==> config.mk <==
export PLATFORM = ihp-sg13g2
export DESIGN_NAME = vga_timing_gen_flat
export DESIGN_NICKNAME = d
export VERILOG_FILES = /design/src/rtl/vga_timing_gen_if.sv /design/src/rtl/vga_timing_gen.sv /design/src/flat_wrapper.sv
export SDC_FILE = /design/constraint.sdc
export NUM_CORES = 1
export LEC_CHECK = 0
export BUFFER_PORTS_ARGS = -buffer_cell sg13g2_buf_4
export CAP_MARGIN = 30
export CORE_ASPECT_RATIO = 2
export CORE_UTILIZATION = 25
export DETAILED_ROUTE_END_ITERATION = 10
export GPL_TIMING_DRIVEN = 1
export SLEW_MARGIN = 25
export SYNTH_ARGS = -nofsm -noshare
export SYNTH_HDL_FRONTEND = slang
export SYNTH_SLANG_ARGS = --single-unit
==> constraint.sdc <==
create_clock -name clock -period 1.3 [get_ports clock]
set_input_delay 0.26 -clock clock [delete_from_list [all_inputs] [get_ports clock]]
set_output_delay 0.26 -clock clock [all_outputs]
set_load 0.1 [all_outputs]
==> src/rtl/vga_timing_gen_if.sv <==
// vga_timing_gen_if: raster timing bundle between the timing generator and its consumers.
// Latency: n/a (wires only). Backpressure: none; the raster free-runs.
// Optional ports frame_cnt / bird_y_hold exist only when VGA_TIMING_FRAME_CNT_EN is defined.
interface vga_timing_gen_if;
  logic        pix_en;
  logic [9:0]  x_pix;
  logic [9:0]  y_pix;
  logic        hsync;
  logic        vsync;
  logic        active;
  logic        frame_start;
  logic [31:0] bird_y_in;
  logic [31:0] bird_y_out;
`ifdef VGA_TIMING_FRAME_CNT_EN
  logic [15:0] frame_cnt;
  logic        bird_y_hold;
`endif

  // Timing generator side
  modport master (
    output pix_en, x_pix, y_pix, hsync, vsync, active, frame_start, bird_y_out,
`ifdef VGA_TIMING_FRAME_CNT_EN
    output frame_cnt,
    input  bird_y_hold,
`endif
    input  bird_y_in
  );

  // Colour stage / HDMI wrapper / processor side
  modport slave (
    input  pix_en, x_pix, y_pix, hsync, vsync, active, frame_start, bird_y_out,
`ifdef VGA_TIMING_FRAME_CNT_EN
    input  frame_cnt,
    output bird_y_hold,
`endif
    output bird_y_in
  );
endinterface

==> src/rtl/vga_timing_gen.sv <==
// vga_timing_gen: 640x480@60 raster timing (pix_en, x/y, syncs, active, frame_start) plus a vblank-latched bird_y shadow.
// Latency: all outputs registered; syncs/active/frame_start change on the same edge as x/y (zero skew).
// Backpressure: none, free-running. Optional VGA_TIMING_FRAME_CNT_EN adds frame_cnt and bird_y_hold.
module vga_timing_gen #(
  parameter int unsigned CLK_DIV  = 4,
  parameter int unsigned H_ACTIVE = 640,
  parameter int unsigned H_FP     = 16,
  parameter int unsigned H_SYNC   = 96,
  parameter int unsigned H_BP     = 48,
  parameter int unsigned V_ACTIVE = 480,
  parameter int unsigned V_FP     = 10,
  parameter int unsigned V_SYNC   = 2,
  parameter int unsigned V_BP     = 33
) (
  input logic              clock,
  input logic              rst,
  vga_timing_gen_if.master vif
);

  localparam int unsigned H_TOTAL = H_ACTIVE + H_FP + H_SYNC + H_BP;
  localparam int unsigned V_TOTAL = V_ACTIVE + V_FP + V_SYNC + V_BP;

  // 11-bit thresholds so a 1024-wide total or sync end never truncates to 0
  localparam logic [3:0]  DIV_LAST  = 4'(CLK_DIV - 1);
  localparam logic [9:0]  X_LAST    = 10'(H_TOTAL - 1);
  localparam logic [9:0]  Y_LAST    = 10'(V_TOTAL - 1);
  localparam logic [9:0]  Y_ACT_END = 10'(V_ACTIVE - 1);
  localparam logic [10:0] X_ACT     = 11'(H_ACTIVE);
  localparam logic [10:0] Y_ACT     = 11'(V_ACTIVE);
  localparam logic [10:0] HS_BEG    = 11'(H_ACTIVE + H_FP);
  localparam logic [10:0] HS_END    = 11'(H_ACTIVE + H_FP + H_SYNC);
  localparam logic [10:0] VS_BEG    = 11'(V_ACTIVE + V_FP);
  localparam logic [10:0] VS_END    = 11'(V_ACTIVE + V_FP + V_SYNC);

  if (H_TOTAL > 1024 || V_TOTAL > 1024) begin : g_bad_total
    $error("vga_timing_gen: H_TOTAL/V_TOTAL must fit 10-bit counters");
  end
  if (CLK_DIV < 1 || CLK_DIV > 16) begin : g_bad_div
    $error("vga_timing_gen: CLK_DIV must be 1..16");
  end

  logic [3:0]  div_q, div_d;
  logic        pix_en_q, pix_en_d;
  logic [9:0]  x_q, x_d;
  logic [9:0]  y_q, y_d;
  logic        hsync_q, hsync_d;
  logic        vsync_q, vsync_d;
  logic        active_q, active_d;
  logic        frame_start_q, frame_start_d;
  logic [31:0] bird_y_q, bird_y_d;
  logic        line_end, vblank_start, capture;
`ifdef VGA_TIMING_FRAME_CNT_EN
  logic [15:0] frame_cnt_q, frame_cnt_d;
`endif

  // Next-state: divider, raster counters and the outputs derived from the next counts
  always_comb begin
    div_d    = (div_q == DIV_LAST) ? 4'd0 : div_q + 4'd1;
    // pix_en trails the divider by one edge, so the first enable lands on
    // release edge CLK_DIV and CLK_DIV=1 gives a constant 1 after release.
    pix_en_d = (div_q == DIV_LAST);
    x_d      = x_q;
    y_d      = y_q;
    line_end = (x_q == X_LAST);
    if (pix_en_q) begin
      if (line_end) begin
        x_d = 10'd0;
        y_d = (y_q == Y_LAST) ? 10'd0 : y_q + 10'd1;
      end else begin
        x_d = x_q + 10'd1;
      end
    end
    hsync_d       = !(({1'b0, x_d} >= HS_BEG) && ({1'b0, x_d} < HS_END));
    vsync_d       = !(({1'b0, y_d} >= VS_BEG) && ({1'b0, y_d} < VS_END));
    active_d      = ({1'b0, x_d} < X_ACT) && ({1'b0, y_d} < Y_ACT);
    frame_start_d = pix_en_q && line_end && (y_q == Y_LAST);
    vblank_start  = pix_en_q && line_end && (y_q == Y_ACT_END);
`ifdef VGA_TIMING_FRAME_CNT_EN
    capture       = vblank_start && !vif.bird_y_hold;
    frame_cnt_d   = frame_start_d ? frame_cnt_q + 16'd1 : frame_cnt_q;
`else
    capture       = vblank_start;
`endif
    bird_y_d      = capture ? vif.bird_y_in : bird_y_q;
  end

  // State registers; reset parks the raster at (0,0) with syncs idle high
  always_ff @(posedge clock or negedge rst) begin
    if (!rst) begin
      div_q         <= 4'd0;
      pix_en_q      <= 1'b0;
      x_q           <= 10'd0;
      y_q           <= 10'd0;
      hsync_q       <= 1'b1;
      vsync_q       <= 1'b1;
      active_q      <= 1'b1;
      frame_start_q <= 1'b0;
      bird_y_q      <= 32'd0;
`ifdef VGA_TIMING_FRAME_CNT_EN
      frame_cnt_q   <= 16'd0;
`endif
    end else begin
      div_q         <= div_d;
      pix_en_q      <= pix_en_d;
      x_q           <= x_d;
      y_q           <= y_d;
      hsync_q       <= hsync_d;
      vsync_q       <= vsync_d;
      active_q      <= active_d;
      frame_start_q <= frame_start_d;
      bird_y_q      <= bird_y_d;
`ifdef VGA_TIMING_FRAME_CNT_EN
      frame_cnt_q   <= frame_cnt_d;
`endif
    end
  end

  assign vif.pix_en      = pix_en_q;
  assign vif.x_pix       = x_q;
  assign vif.y_pix       = y_q;
  assign vif.hsync       = hsync_q;
  assign vif.vsync       = vsync_q;
  assign vif.active      = active_q;
  assign vif.frame_start = frame_start_q;
  assign vif.bird_y_out  = bird_y_q;
`ifdef VGA_TIMING_FRAME_CNT_EN
  assign vif.frame_cnt   = frame_cnt_q;
`endif

endmodule

==> src/flat_wrapper.sv <==
// flat-port wrapper written by rule: the top's interface ports become plain ports
module vga_timing_gen_flat 
#(
  parameter int unsigned CLK_DIV  = 4,
  parameter int unsigned H_ACTIVE = 640,
  parameter int unsigned H_FP     = 16,
  parameter int unsigned H_SYNC   = 96,
  parameter int unsigned H_BP     = 48,
  parameter int unsigned V_ACTIVE = 480,
  parameter int unsigned V_FP     = 10,
  parameter int unsigned V_SYNC   = 2,
  parameter int unsigned V_BP     = 33
)
  (clock, rst, vif_pix_en, vif_x_pix, vif_y_pix, vif_hsync, vif_vsync, vif_active, vif_frame_start, vif_bird_y_out, vif_bird_y_in);
  vga_timing_gen_if vif_i ();
  input logic clock;
  input logic rst;
  output wire logic [$bits(vif_i.pix_en)-1:0] vif_pix_en;
  output wire logic [$bits(vif_i.x_pix)-1:0] vif_x_pix;
  output wire logic [$bits(vif_i.y_pix)-1:0] vif_y_pix;
  output wire logic [$bits(vif_i.hsync)-1:0] vif_hsync;
  output wire logic [$bits(vif_i.vsync)-1:0] vif_vsync;
  output wire logic [$bits(vif_i.active)-1:0] vif_active;
  output wire logic [$bits(vif_i.frame_start)-1:0] vif_frame_start;
  output wire logic [$bits(vif_i.bird_y_out)-1:0] vif_bird_y_out;
  input wire logic [$bits(vif_i.bird_y_in)-1:0] vif_bird_y_in;
  assign vif_pix_en = vif_i.pix_en;
  assign vif_x_pix = vif_i.x_pix;
  assign vif_y_pix = vif_i.y_pix;
  assign vif_hsync = vif_i.hsync;
  assign vif_vsync = vif_i.vsync;
  assign vif_active = vif_i.active;
  assign vif_frame_start = vif_i.frame_start;
  assign vif_bird_y_out = vif_i.bird_y_out;
  assign vif_i.bird_y_in = vif_bird_y_in;
  vga_timing_gen #(.CLK_DIV(CLK_DIV), .H_ACTIVE(H_ACTIVE), .H_FP(H_FP), .H_SYNC(H_SYNC), .H_BP(H_BP), .V_ACTIVE(V_ACTIVE), .V_FP(V_FP), .V_SYNC(V_SYNC), .V_BP(V_BP)) u_core (.clock(clock), .rst(rst), .vif(vif_i));
endmodule
**Word-level counts from Yosys, hierarchy flattened**

Cells that the tools add are included.

- Word-level logic and storage cells: 36
- Flip-flop bits (word level): 61

- $add $sub $neg: 3
- Reductions and logical operators: 8
- Equality and inequality tests: 4
- Muxes and demuxes: 6
- Magnitude comparators: 6

Operators by type and width:

| kind | number |
|---|---|
| 2-to-1 mux 10 bit | 5 |
| adder 10 x 1 -> 10 bit, second input constant | 2 |
| equality test 10 bit, second input constant | 2 |
| < comparator 10 bit, second input constant | 2 |
| < comparator 10 x 9 -> 1 bit, second input constant | 2 |
| equality test 10 x 9 -> 1 bit, second input constant | 1 |
| greater-or-equal comparator 10 bit, second input constant | 1 |
| greater-or-equal comparator 10 x 9 -> 1 bit, second input constant | 1 |
| logical AND 1 bit | 6 |
| adder 4 x 1 -> 4 bit, second input constant | 1 |
| equality test 4 x 2 -> 1 bit, second input constant | 1 |
| 2-to-1 mux 4 bit | 1 |
| logical NOT 1 bit | 2 |

**Longest topological paths before layout**

Gate-level depths: netlist of run 1.

- Word-level depth: 7
- Depth in mapped cells: 8
- Mapped depth without buffers: 5

**Worst setup path after synthesis of run 1**

OpenSTA, ideal clock, no wires.

- Kind: reg2reg
- From: register u_core.x_q[4], in the netlist u_core.vif.x_pix[4]
- To: register u_core.bird_y_q[10], in the netlist u_core.vif.bird_y_out[10]
- Slack: -0.353 ns
- Path buffers: 3
- Arrival time: 1.529 ns
- Cell stages (with the launch flop): 9
- Required time: 1.176 ns
- Library setup time: 0.124 ns
- Cell sequence: dfrbpq_1 > nand2_2 > nor4_2 > and2_1 > buf_4 > nand3_1 > buf_4 > buf_8 > mux2_1

- Longest elaborated chain between the ends: 3

Ends and longest elaborated chain:

| what | line | RTL |
|---|---|---|
| from (decl) | vga_timing_gen.sv:44 | `logic [9:0] x_q, x_d;` |
| from (signal assigned) | vga_timing_gen.sv:92 | `x_q <= 10'd0;` |
| from (signal assigned) | vga_timing_gen.sv:105 | `x_q <= x_d;` |
| equality test 10 bit | vga_timing_gen.sv:64 | `line_end = (x_q == X_LAST);` |
| logical AND 1 bit (2 in a row) | vga_timing_gen.sv:77 | `vblank_start = pix_en_q && line_end && (y_q == Y_ACT_END);` |
| to (signal assigned) | vga_timing_gen.sv:111 | `bird_y_q <= bird_y_d;` |
| to (decl) | vga_timing_gen.sv:50 | `logic [31:0] bird_y_q, bird_y_d;` |

Every way passes these cells.
A chain may end at the register's enable or synchronous reset.

**Worst setup path in the final report of run 1**

- From: register u_core.x_q[7], in the netlist u_core.vif.x_pix[7]
- To: register u_core.bird_y_q[15], in the netlist u_core.vif.bird_y_out[15]

The elaborated chain is that of the path after synthesis.

==> results_dict.tcl, run 1 <==
set metrics [dict create \
    period_minus_slack_ps 1252 \
    top_layer "Metal4" \
    clock_path_buffers 2 \
    ys_types 27 \
    wl_metal2_um 5827 \
    path_cells "nand2b_1 -> nor4_2 -> and2_1 -> nand3_1 -> buf_8 -> buf_8 -> buf_1 -> mux2_1" \
    antenna-diode-count 0 \
    nets 385 \
    die_h_um 230.1 \
    fill_cells 1161 \
    htreeDepth 4 \
    ff_latch_area_um2 3014 \
    area_delta_synth_final_pct 52.54 \
    setup_viol 0 \
    drt_iter0_drc 99 \
    ys_top_cells_by_area "dfrbpq_1 (63%), mux2_1 (13%), xnor2_1 (3.0%)" \
    syn_area_um2 4759 \
    rows 51 \
    wl_metal3_um 4357 \
    layout-drive-gt1-share_pct 39.01 \
    required_ps 1480 \
    drt_wl_total_um 10290 \
    max_slew.worst_pin.slew_ps 252.3 \
    grt_pass1_vias 2114 \
    gr-total-overflow 0 \
    ys_ff_latch 61 \
    syn_inst 206 \
    rrSetupSlack_ps 50 \
    io_pins 91 \
    cp_max_fo 6 \
    max_stage_delay_ps 190 \
    critPathKind "register to register" \
    dr_wl_metal4_um 109 \
    yosysTopAreaCellShare_pct 62.79 \
    cpLargestDelayFamily "simple AND/OR/NAND/NOR gates" \
    die_w_um 132.6 \
    post-route-drc-count 0 \
    power_density_nw_per_um2 767.7 \
    min_from "vif_bird_y_in[13]" \
    crit_path_end_kind "register" \
    start_kind "register" \
    max-vdd-ir-drop_v 0.009444 \
    ys.flop_type "dfrbpq_1" \
    finalCritPeriodShare_pct 96.30 \
    dpl.hpwl_um 8223 \
    hold_path.class "input port to register" \
    start_util_pct 25.46 \
    tritoncts "done" \
    r2r-end "u_core.vif.bird_y_out[15]" \
    n_tap_cell 0 \
    timing.hold.ws_ps 157.4 \
    cts_made_buffers 17 \
    reg2regPathDepth 8 \
    yosys.area.top_type "dfrbpq_1" \
    crit_buf_inv 3 \
    cap_violations 0 \
    placed_cell_area_um2 6276 \
    synthTopCellsByCount "dfrbpq_1 (61), mux2_1 (34), inv_1 (11), nand3_1 (11)" \
    clkSinkCount 61 \
    whs_path_depth 2 \
    critical_path.most_common_cell "buf_8" \
    coreArea_um2 18690 \
    timing.final.ws_setup_ps 48.12 \
    antenna_found_initial 0 \
    die_area_um2 30500 \
    grt_use_total_pct 4.931 \
    gp_congestion 0.5413 \
    violations "fanout limit" \
    cts-root-buf "buf_8" \
    cpMaxStageDelayCell "nor4_2" \
    timing.final.max_slew_violations 0 \
    rsz0062_at_grt "yes" \
    place_ws_ps 25.99 \
    drt.antenna.violating_nets 0 \
    timing.rr.start "u_core.vif.x_pix[7]" \
    vias_per_cell 5.508 \
    clk_latency_ps 300 \
    clkTransAtPathRegs_ps 30 \
    drv_fanout 1 \
    relSlewSlack_pct 89.94 \
    ys_seq_area_share_pct 62.79 \
    grt_max_degree 17 \
    yosysWarnings 1 \
    fmax_mhz 798.8 \
    cts_hold_buf 0 \
    wl_per_cell_um 28.28 \
    fin_tns_setup_ps 0 \
    grt_pass1_wl_um 15550 \
    outcome "finished, violations left" \
    utilization_pct 38.84 \
    port_buffers 90 \
    dr.pass1.iters 4 \
    syn_nets 240 \
    vias 2005 \
    postSynthAreaPerCell_um2 23.10 \
    stdcell_area_um2 7259 \
    final_hold_viol_count 0 \
    p_leak_nw 778.8 \
    crit_arrival_ps 1430 \
    min_to "u_core.vif.bird_y_out[13]" \
    synth_most_common_cell "dfrbpq_1" \
    fin_skew_ps 9.722 \
    multiInputGateArea_um2 1629 \
]
==> logic make-up after synthesis <==
kind of cell | share of synthesized area (%)
XOR/XNOR | 4.880
flip-flops | 62.79
buffers and inverters | 3.507
multiplexers | 12.96
AO/OA/AOI/OAI | 2.974
AND/OR/NAND/NOR | 12.89
==> what timing repair did <==
| item | in CTS | in global routing |
|---|---|---|
| gates resized for setup | 0 | 14 |
| endpoints found under the setup margin | 0 | 29 |
| setup buffers | 0 | 8 |
==> report_power, final <==
| group | internal, mW | total, mW | switching [mW] |
|---|---|---|---|
| Clock | 1.95 | 2.66 | 0.716 |
| Sequential | 2.55 | 2.56 | 0.0168 |
| Combinational | 0.122 | 0.346 | 0.224 |
| Total | 4.62 | 5.57 | 0.956 |
==> registers in the layout, summed over array words and instances, names as in the netlist <==
name,cells
u_core.vif.bird_y_out,32
u_core.vif.x_pix,10
u_core.vif.y_pix,10
u_core.div_q,4
u_core.vif.active,1
u_core.vif.frame_start,1
u_core.vif.hsync,1
u_core.vif.pix_en,1
u_core.vif.vsync,1
==> per-stage QoR <==
| step | power [mW] | std cells |
|---|---|---|
| floorplan | 2.773 | 206 |
| global placement | 2.928 | 324 |
| global route | 5.735 | 364 |
| CTS | 5.622 | 356 |
| detailed placement | 2.932 | 324 |
| finish | 5.573 | 364 |
==> layout by cell type (no fill, tap or decap), drive strengths merged <==
| cell type | count |
|---|---|
| nor3 | 5 |
| a21o | 1 |
| nand2b | 7 |
| buf | 161 |
| nand3 | 11 |
| or4 | 1 |
| nor4 | 3 |
| a21oi | 3 |
| nor2 | 6 |
| mux2 | 34 |
| and4 | 4 |
| o21ai | 8 |
| or3 | 1 |
| nand3b | 2 |
| inv | 14 |
| nand2 | 11 |
| a221oi | 2 |
| or2 | 3 |
| xnor2 | 10 |
| and2 | 7 |
| nand4 | 3 |
| xor2 | 6 |
| dfrbpq | 61 |
==> layer usage <==
| metal | global-route usage [%] | vias to the layer above |
|---|---|---|
| Metal1 | - | 1068 |
| Metal2 | 13.03 | 913 |
| Metal3 | 7.351 | 24 |
| Metal4 | 0.07803 | 0 |
| Metal5 | 0 | - |
==> how the worst max path moves through the flow <==
| stage | from | end | slack [ps] | cells past startpoint |
|---|---|---|---|---|
| floorplan | u_core.vif.x_pix[4] | u_core.vif.bird_y_out[10] | -140 | 8 |
| global placement | u_core.vif.x_pix[1] | u_core.vif.bird_y_out[7] | 20 | 7 |
| detailed placement | u_core.vif.x_pix[1] | u_core.vif.bird_y_out[27] | 30 | 6 |
| CTS | u_core.vif.x_pix[1] | u_core.vif.bird_y_out[7] | 30 | 7 |
| global route | u_core.vif.x_pix[7] | u_core.vif.bird_y_out[15] | -50 | 8 |
| finish | u_core.vif.x_pix[7] | u_core.vif.bird_y_out[15] | 50 | 8 |
==> cell type report <==
class	instances	area share, %
Clock buffer	29	11.52
Clock inverter	3	0.2249
Inverter	11	0.8248
Multi-Input combinational cell	128	22.44
Sequential cell	61	41.51
Timing Repair Buffer	132	23.47
Note: power is estimated with default switching activity, not from simulation.
==> run 2: changes to the inputs <==
Clock period 1.3 ns to 1.5 ns, I/O delays scaled along.
==> results_dict.tcl, run 2 (synthesized netlist as in run 1, its figures left out) <==
set metrics [dict create \
    drt_iter0_drc 62 \
    vias_per_cell 5.595 \
    timing.hold.ws_ps 193.7 \
    antenna-diode-count 0 \
    n_tap_cell 0 \
    power_density_nw_per_um2 682.4 \
    die_area_um2 30500 \
    fill_cells 1155 \
    critPathKind "register to register" \
    fin_skew_ps 14.82 \
    coreArea_um2 18690 \
    drv_fanout 1 \
    hold_path.class "input port to register" \
    wl_metal2_um 5425 \
    whs_path_depth 2 \
    die_w_um 132.6 \
    r2r-end "u_core.vif.y_pix[8]" \
    post-route-drc-count 0 \
    violations "fanout limit" \
    mostFrequentLayoutCells "buf_4 (91), dfrbpq_1 (49), mux2_1 (34)" \
    fin_total_pwr_mw 4.790 \
    nets 369 \
    ff_latch_area_um2 3010 \
    clkTransAtPathRegs_ps 30 \
    p_leak_nw 791.6 \
    largest_reg_flops 32 \
    grt_pass1_wl_um 14960 \
    cts-root-buf "buf_8" \
    drt_wl_total_um 9653 \
    relSlewSlack_pct 87.45 \
    gp_congestion 0.5233 \
    final_cells 346 \
    dr.pass1.iters 4 \
    timing.final.ws_setup_ps 150.4 \
    vias 1936 \
    start_kind "register" \
    tritoncts "done" \
    cts_hold_buf 0 \
    wl_per_cell_um 27.90 \
    cts_made_buffers 17 \
    required_ps 1660 \
    final_hold_viol_count 0 \
    min_to "u_core.vif.bird_y_out[0]" \
    grt_max_degree 17 \
    gr-total-overflow 0 \
    layout_commonest_cell "buf_4" \
    start_util_pct 25.46 \
    rrSetupSlack_ps 150 \
    io_pins 91 \
    placed_cells 316 \
    reg2regPathDepth 6 \
    fmax_mhz 741.0 \
    place_ws_ps 140.4 \
    layout-drive-gt1-share_pct 36.13 \
    dpl.hpwl_um 7821 \
    dr_wl_metal4_um 175 \
    max_slew.worst_pin.slew_ps 314.8 \
    finalCritPeriodShare_pct 89.97 \
    timing.rr.start "u_core.vif.x_pix[4]" \
    setup_viol 0 \
    fin_tns_setup_ps 0 \
    timing.final.max_slew_violations 0 \
    rows 51 \
    antenna_found_initial 0 \
    grt_pass1_vias 2073 \
    die_h_um 230.1 \
    period_minus_slack_ps 1350 \
    rsz0062_at_grt "no" \
    area_delta_synth_final_pct 47.50 \
    crit_arrival_ps 1510 \
    cpMaxStageDelayCell "nand4_1" \
    utilization_pct 37.56 \
    outcome "finished, violations left" \
    port_buffers 90 \
    grt_use_total_pct 4.656 \
    cp_max_fo 8 \
    htreeDepth 4 \
    clock_path_buffers 2 \
    wl_metal3_um 4053 \
    max-vdd-ir-drop_v 0.02328 \
    max_stage_delay_ps 310 \
    min_from "vif_bird_y_in[0]" \
    drt.antenna.violating_nets 0 \
    top_layer "Metal4" \
    stdcell_area_um2 7020 \
    cap_violations 0 \
    crit_path_end_kind "register" \
    path_cells "nand2_2 -> nor4_2 -> buf_1 -> nand4_1 -> nor3_1 -> xor2_1" \
    clkSinkCount 61 \
    multiInputGateArea_um2 1604 \
    clk_latency_ps 300 \
    placed_cell_area_um2 6180 \
]
run 2: cell count changes in the layout (fill, tap and decap cells not counted), moves of 2 or more:
cell | before | now
dfrbpq_2 | 14 | 12
buf_1 | 39 | 32
buf_2 | 8 | 3
buf_8 | 4 | 1
nor2_2 | 2 | 0
buf_4 | 94 | 91
nor2_1 | 4 | 6
dfrbpq_1 | 47 | 49
run 2: final cells by class:
class                           instances  area share, %
Inverter                               11         0.8529
Timing Repair Buffer                  116          21.48
Multi-Input combinational cell        128          22.85
Sequential cell                        61          42.88
Clock inverter                          3         0.2326
Clock buffer                           27          11.71
run 2: critical path: cells and delay by family, from the launching register on:
kind | cells | cell delay (ps)
buffers and inverters | 1 | 150
AND/OR/NAND/NOR | 4 | 720
XOR/XNOR | 1 | 130
flip-flops | 1 | 230
run 2: metal layers:
metal / global-route usage (%) / up-vias
Metal5: 0 / -
Metal4: 0 / 0
Metal3: 6.677 / 23
Metal2: 12.73 / 873
Metal1: - / 1040
run 2: how the worst max path moves through the flow:
| stage | startpoint | endpoint | slack (ps) | cells after the start |
|---|---|---|---|---|
| after floorplan | u_core.vif.x_pix[4] | u_core.vif.bird_y_out[10] | 40 | 8 |
| final | u_core.vif.x_pix[4] | u_core.vif.y_pix[8] | 150 | 6 |
| after global routing | u_core.vif.pix_en | u_core.vif.y_pix[8] | 10 | 5 |
| after global placement | u_core.vif.x_pix[0] | u_core.vif.bird_y_out[20] | 170 | 7 |
| after CTS | u_core.vif.x_pix[0] | u_core.vif.hsync | 130 | 7 |
| after detailed placement | u_core.vif.pix_en | u_core.vif.hsync | 140 | 7 |
run 2: report_power, final:
group	total [mW]	switching, mW	internal [mW]
registers	2.22	0.0152	2.21
clock network	2.27	0.600	1.67
logic	0.296	0.191	0.104
run 2: repair_timing:
| action | 4_1_cts | 5_1_grt |
|---|---|---|
| endpoints found under the setup margin | 0 | 7 |
| setup buffers | 0 | 0 |
| resized for setup | 0 | 1 |
| endpoints found under the hold margin | 0 | 0 |
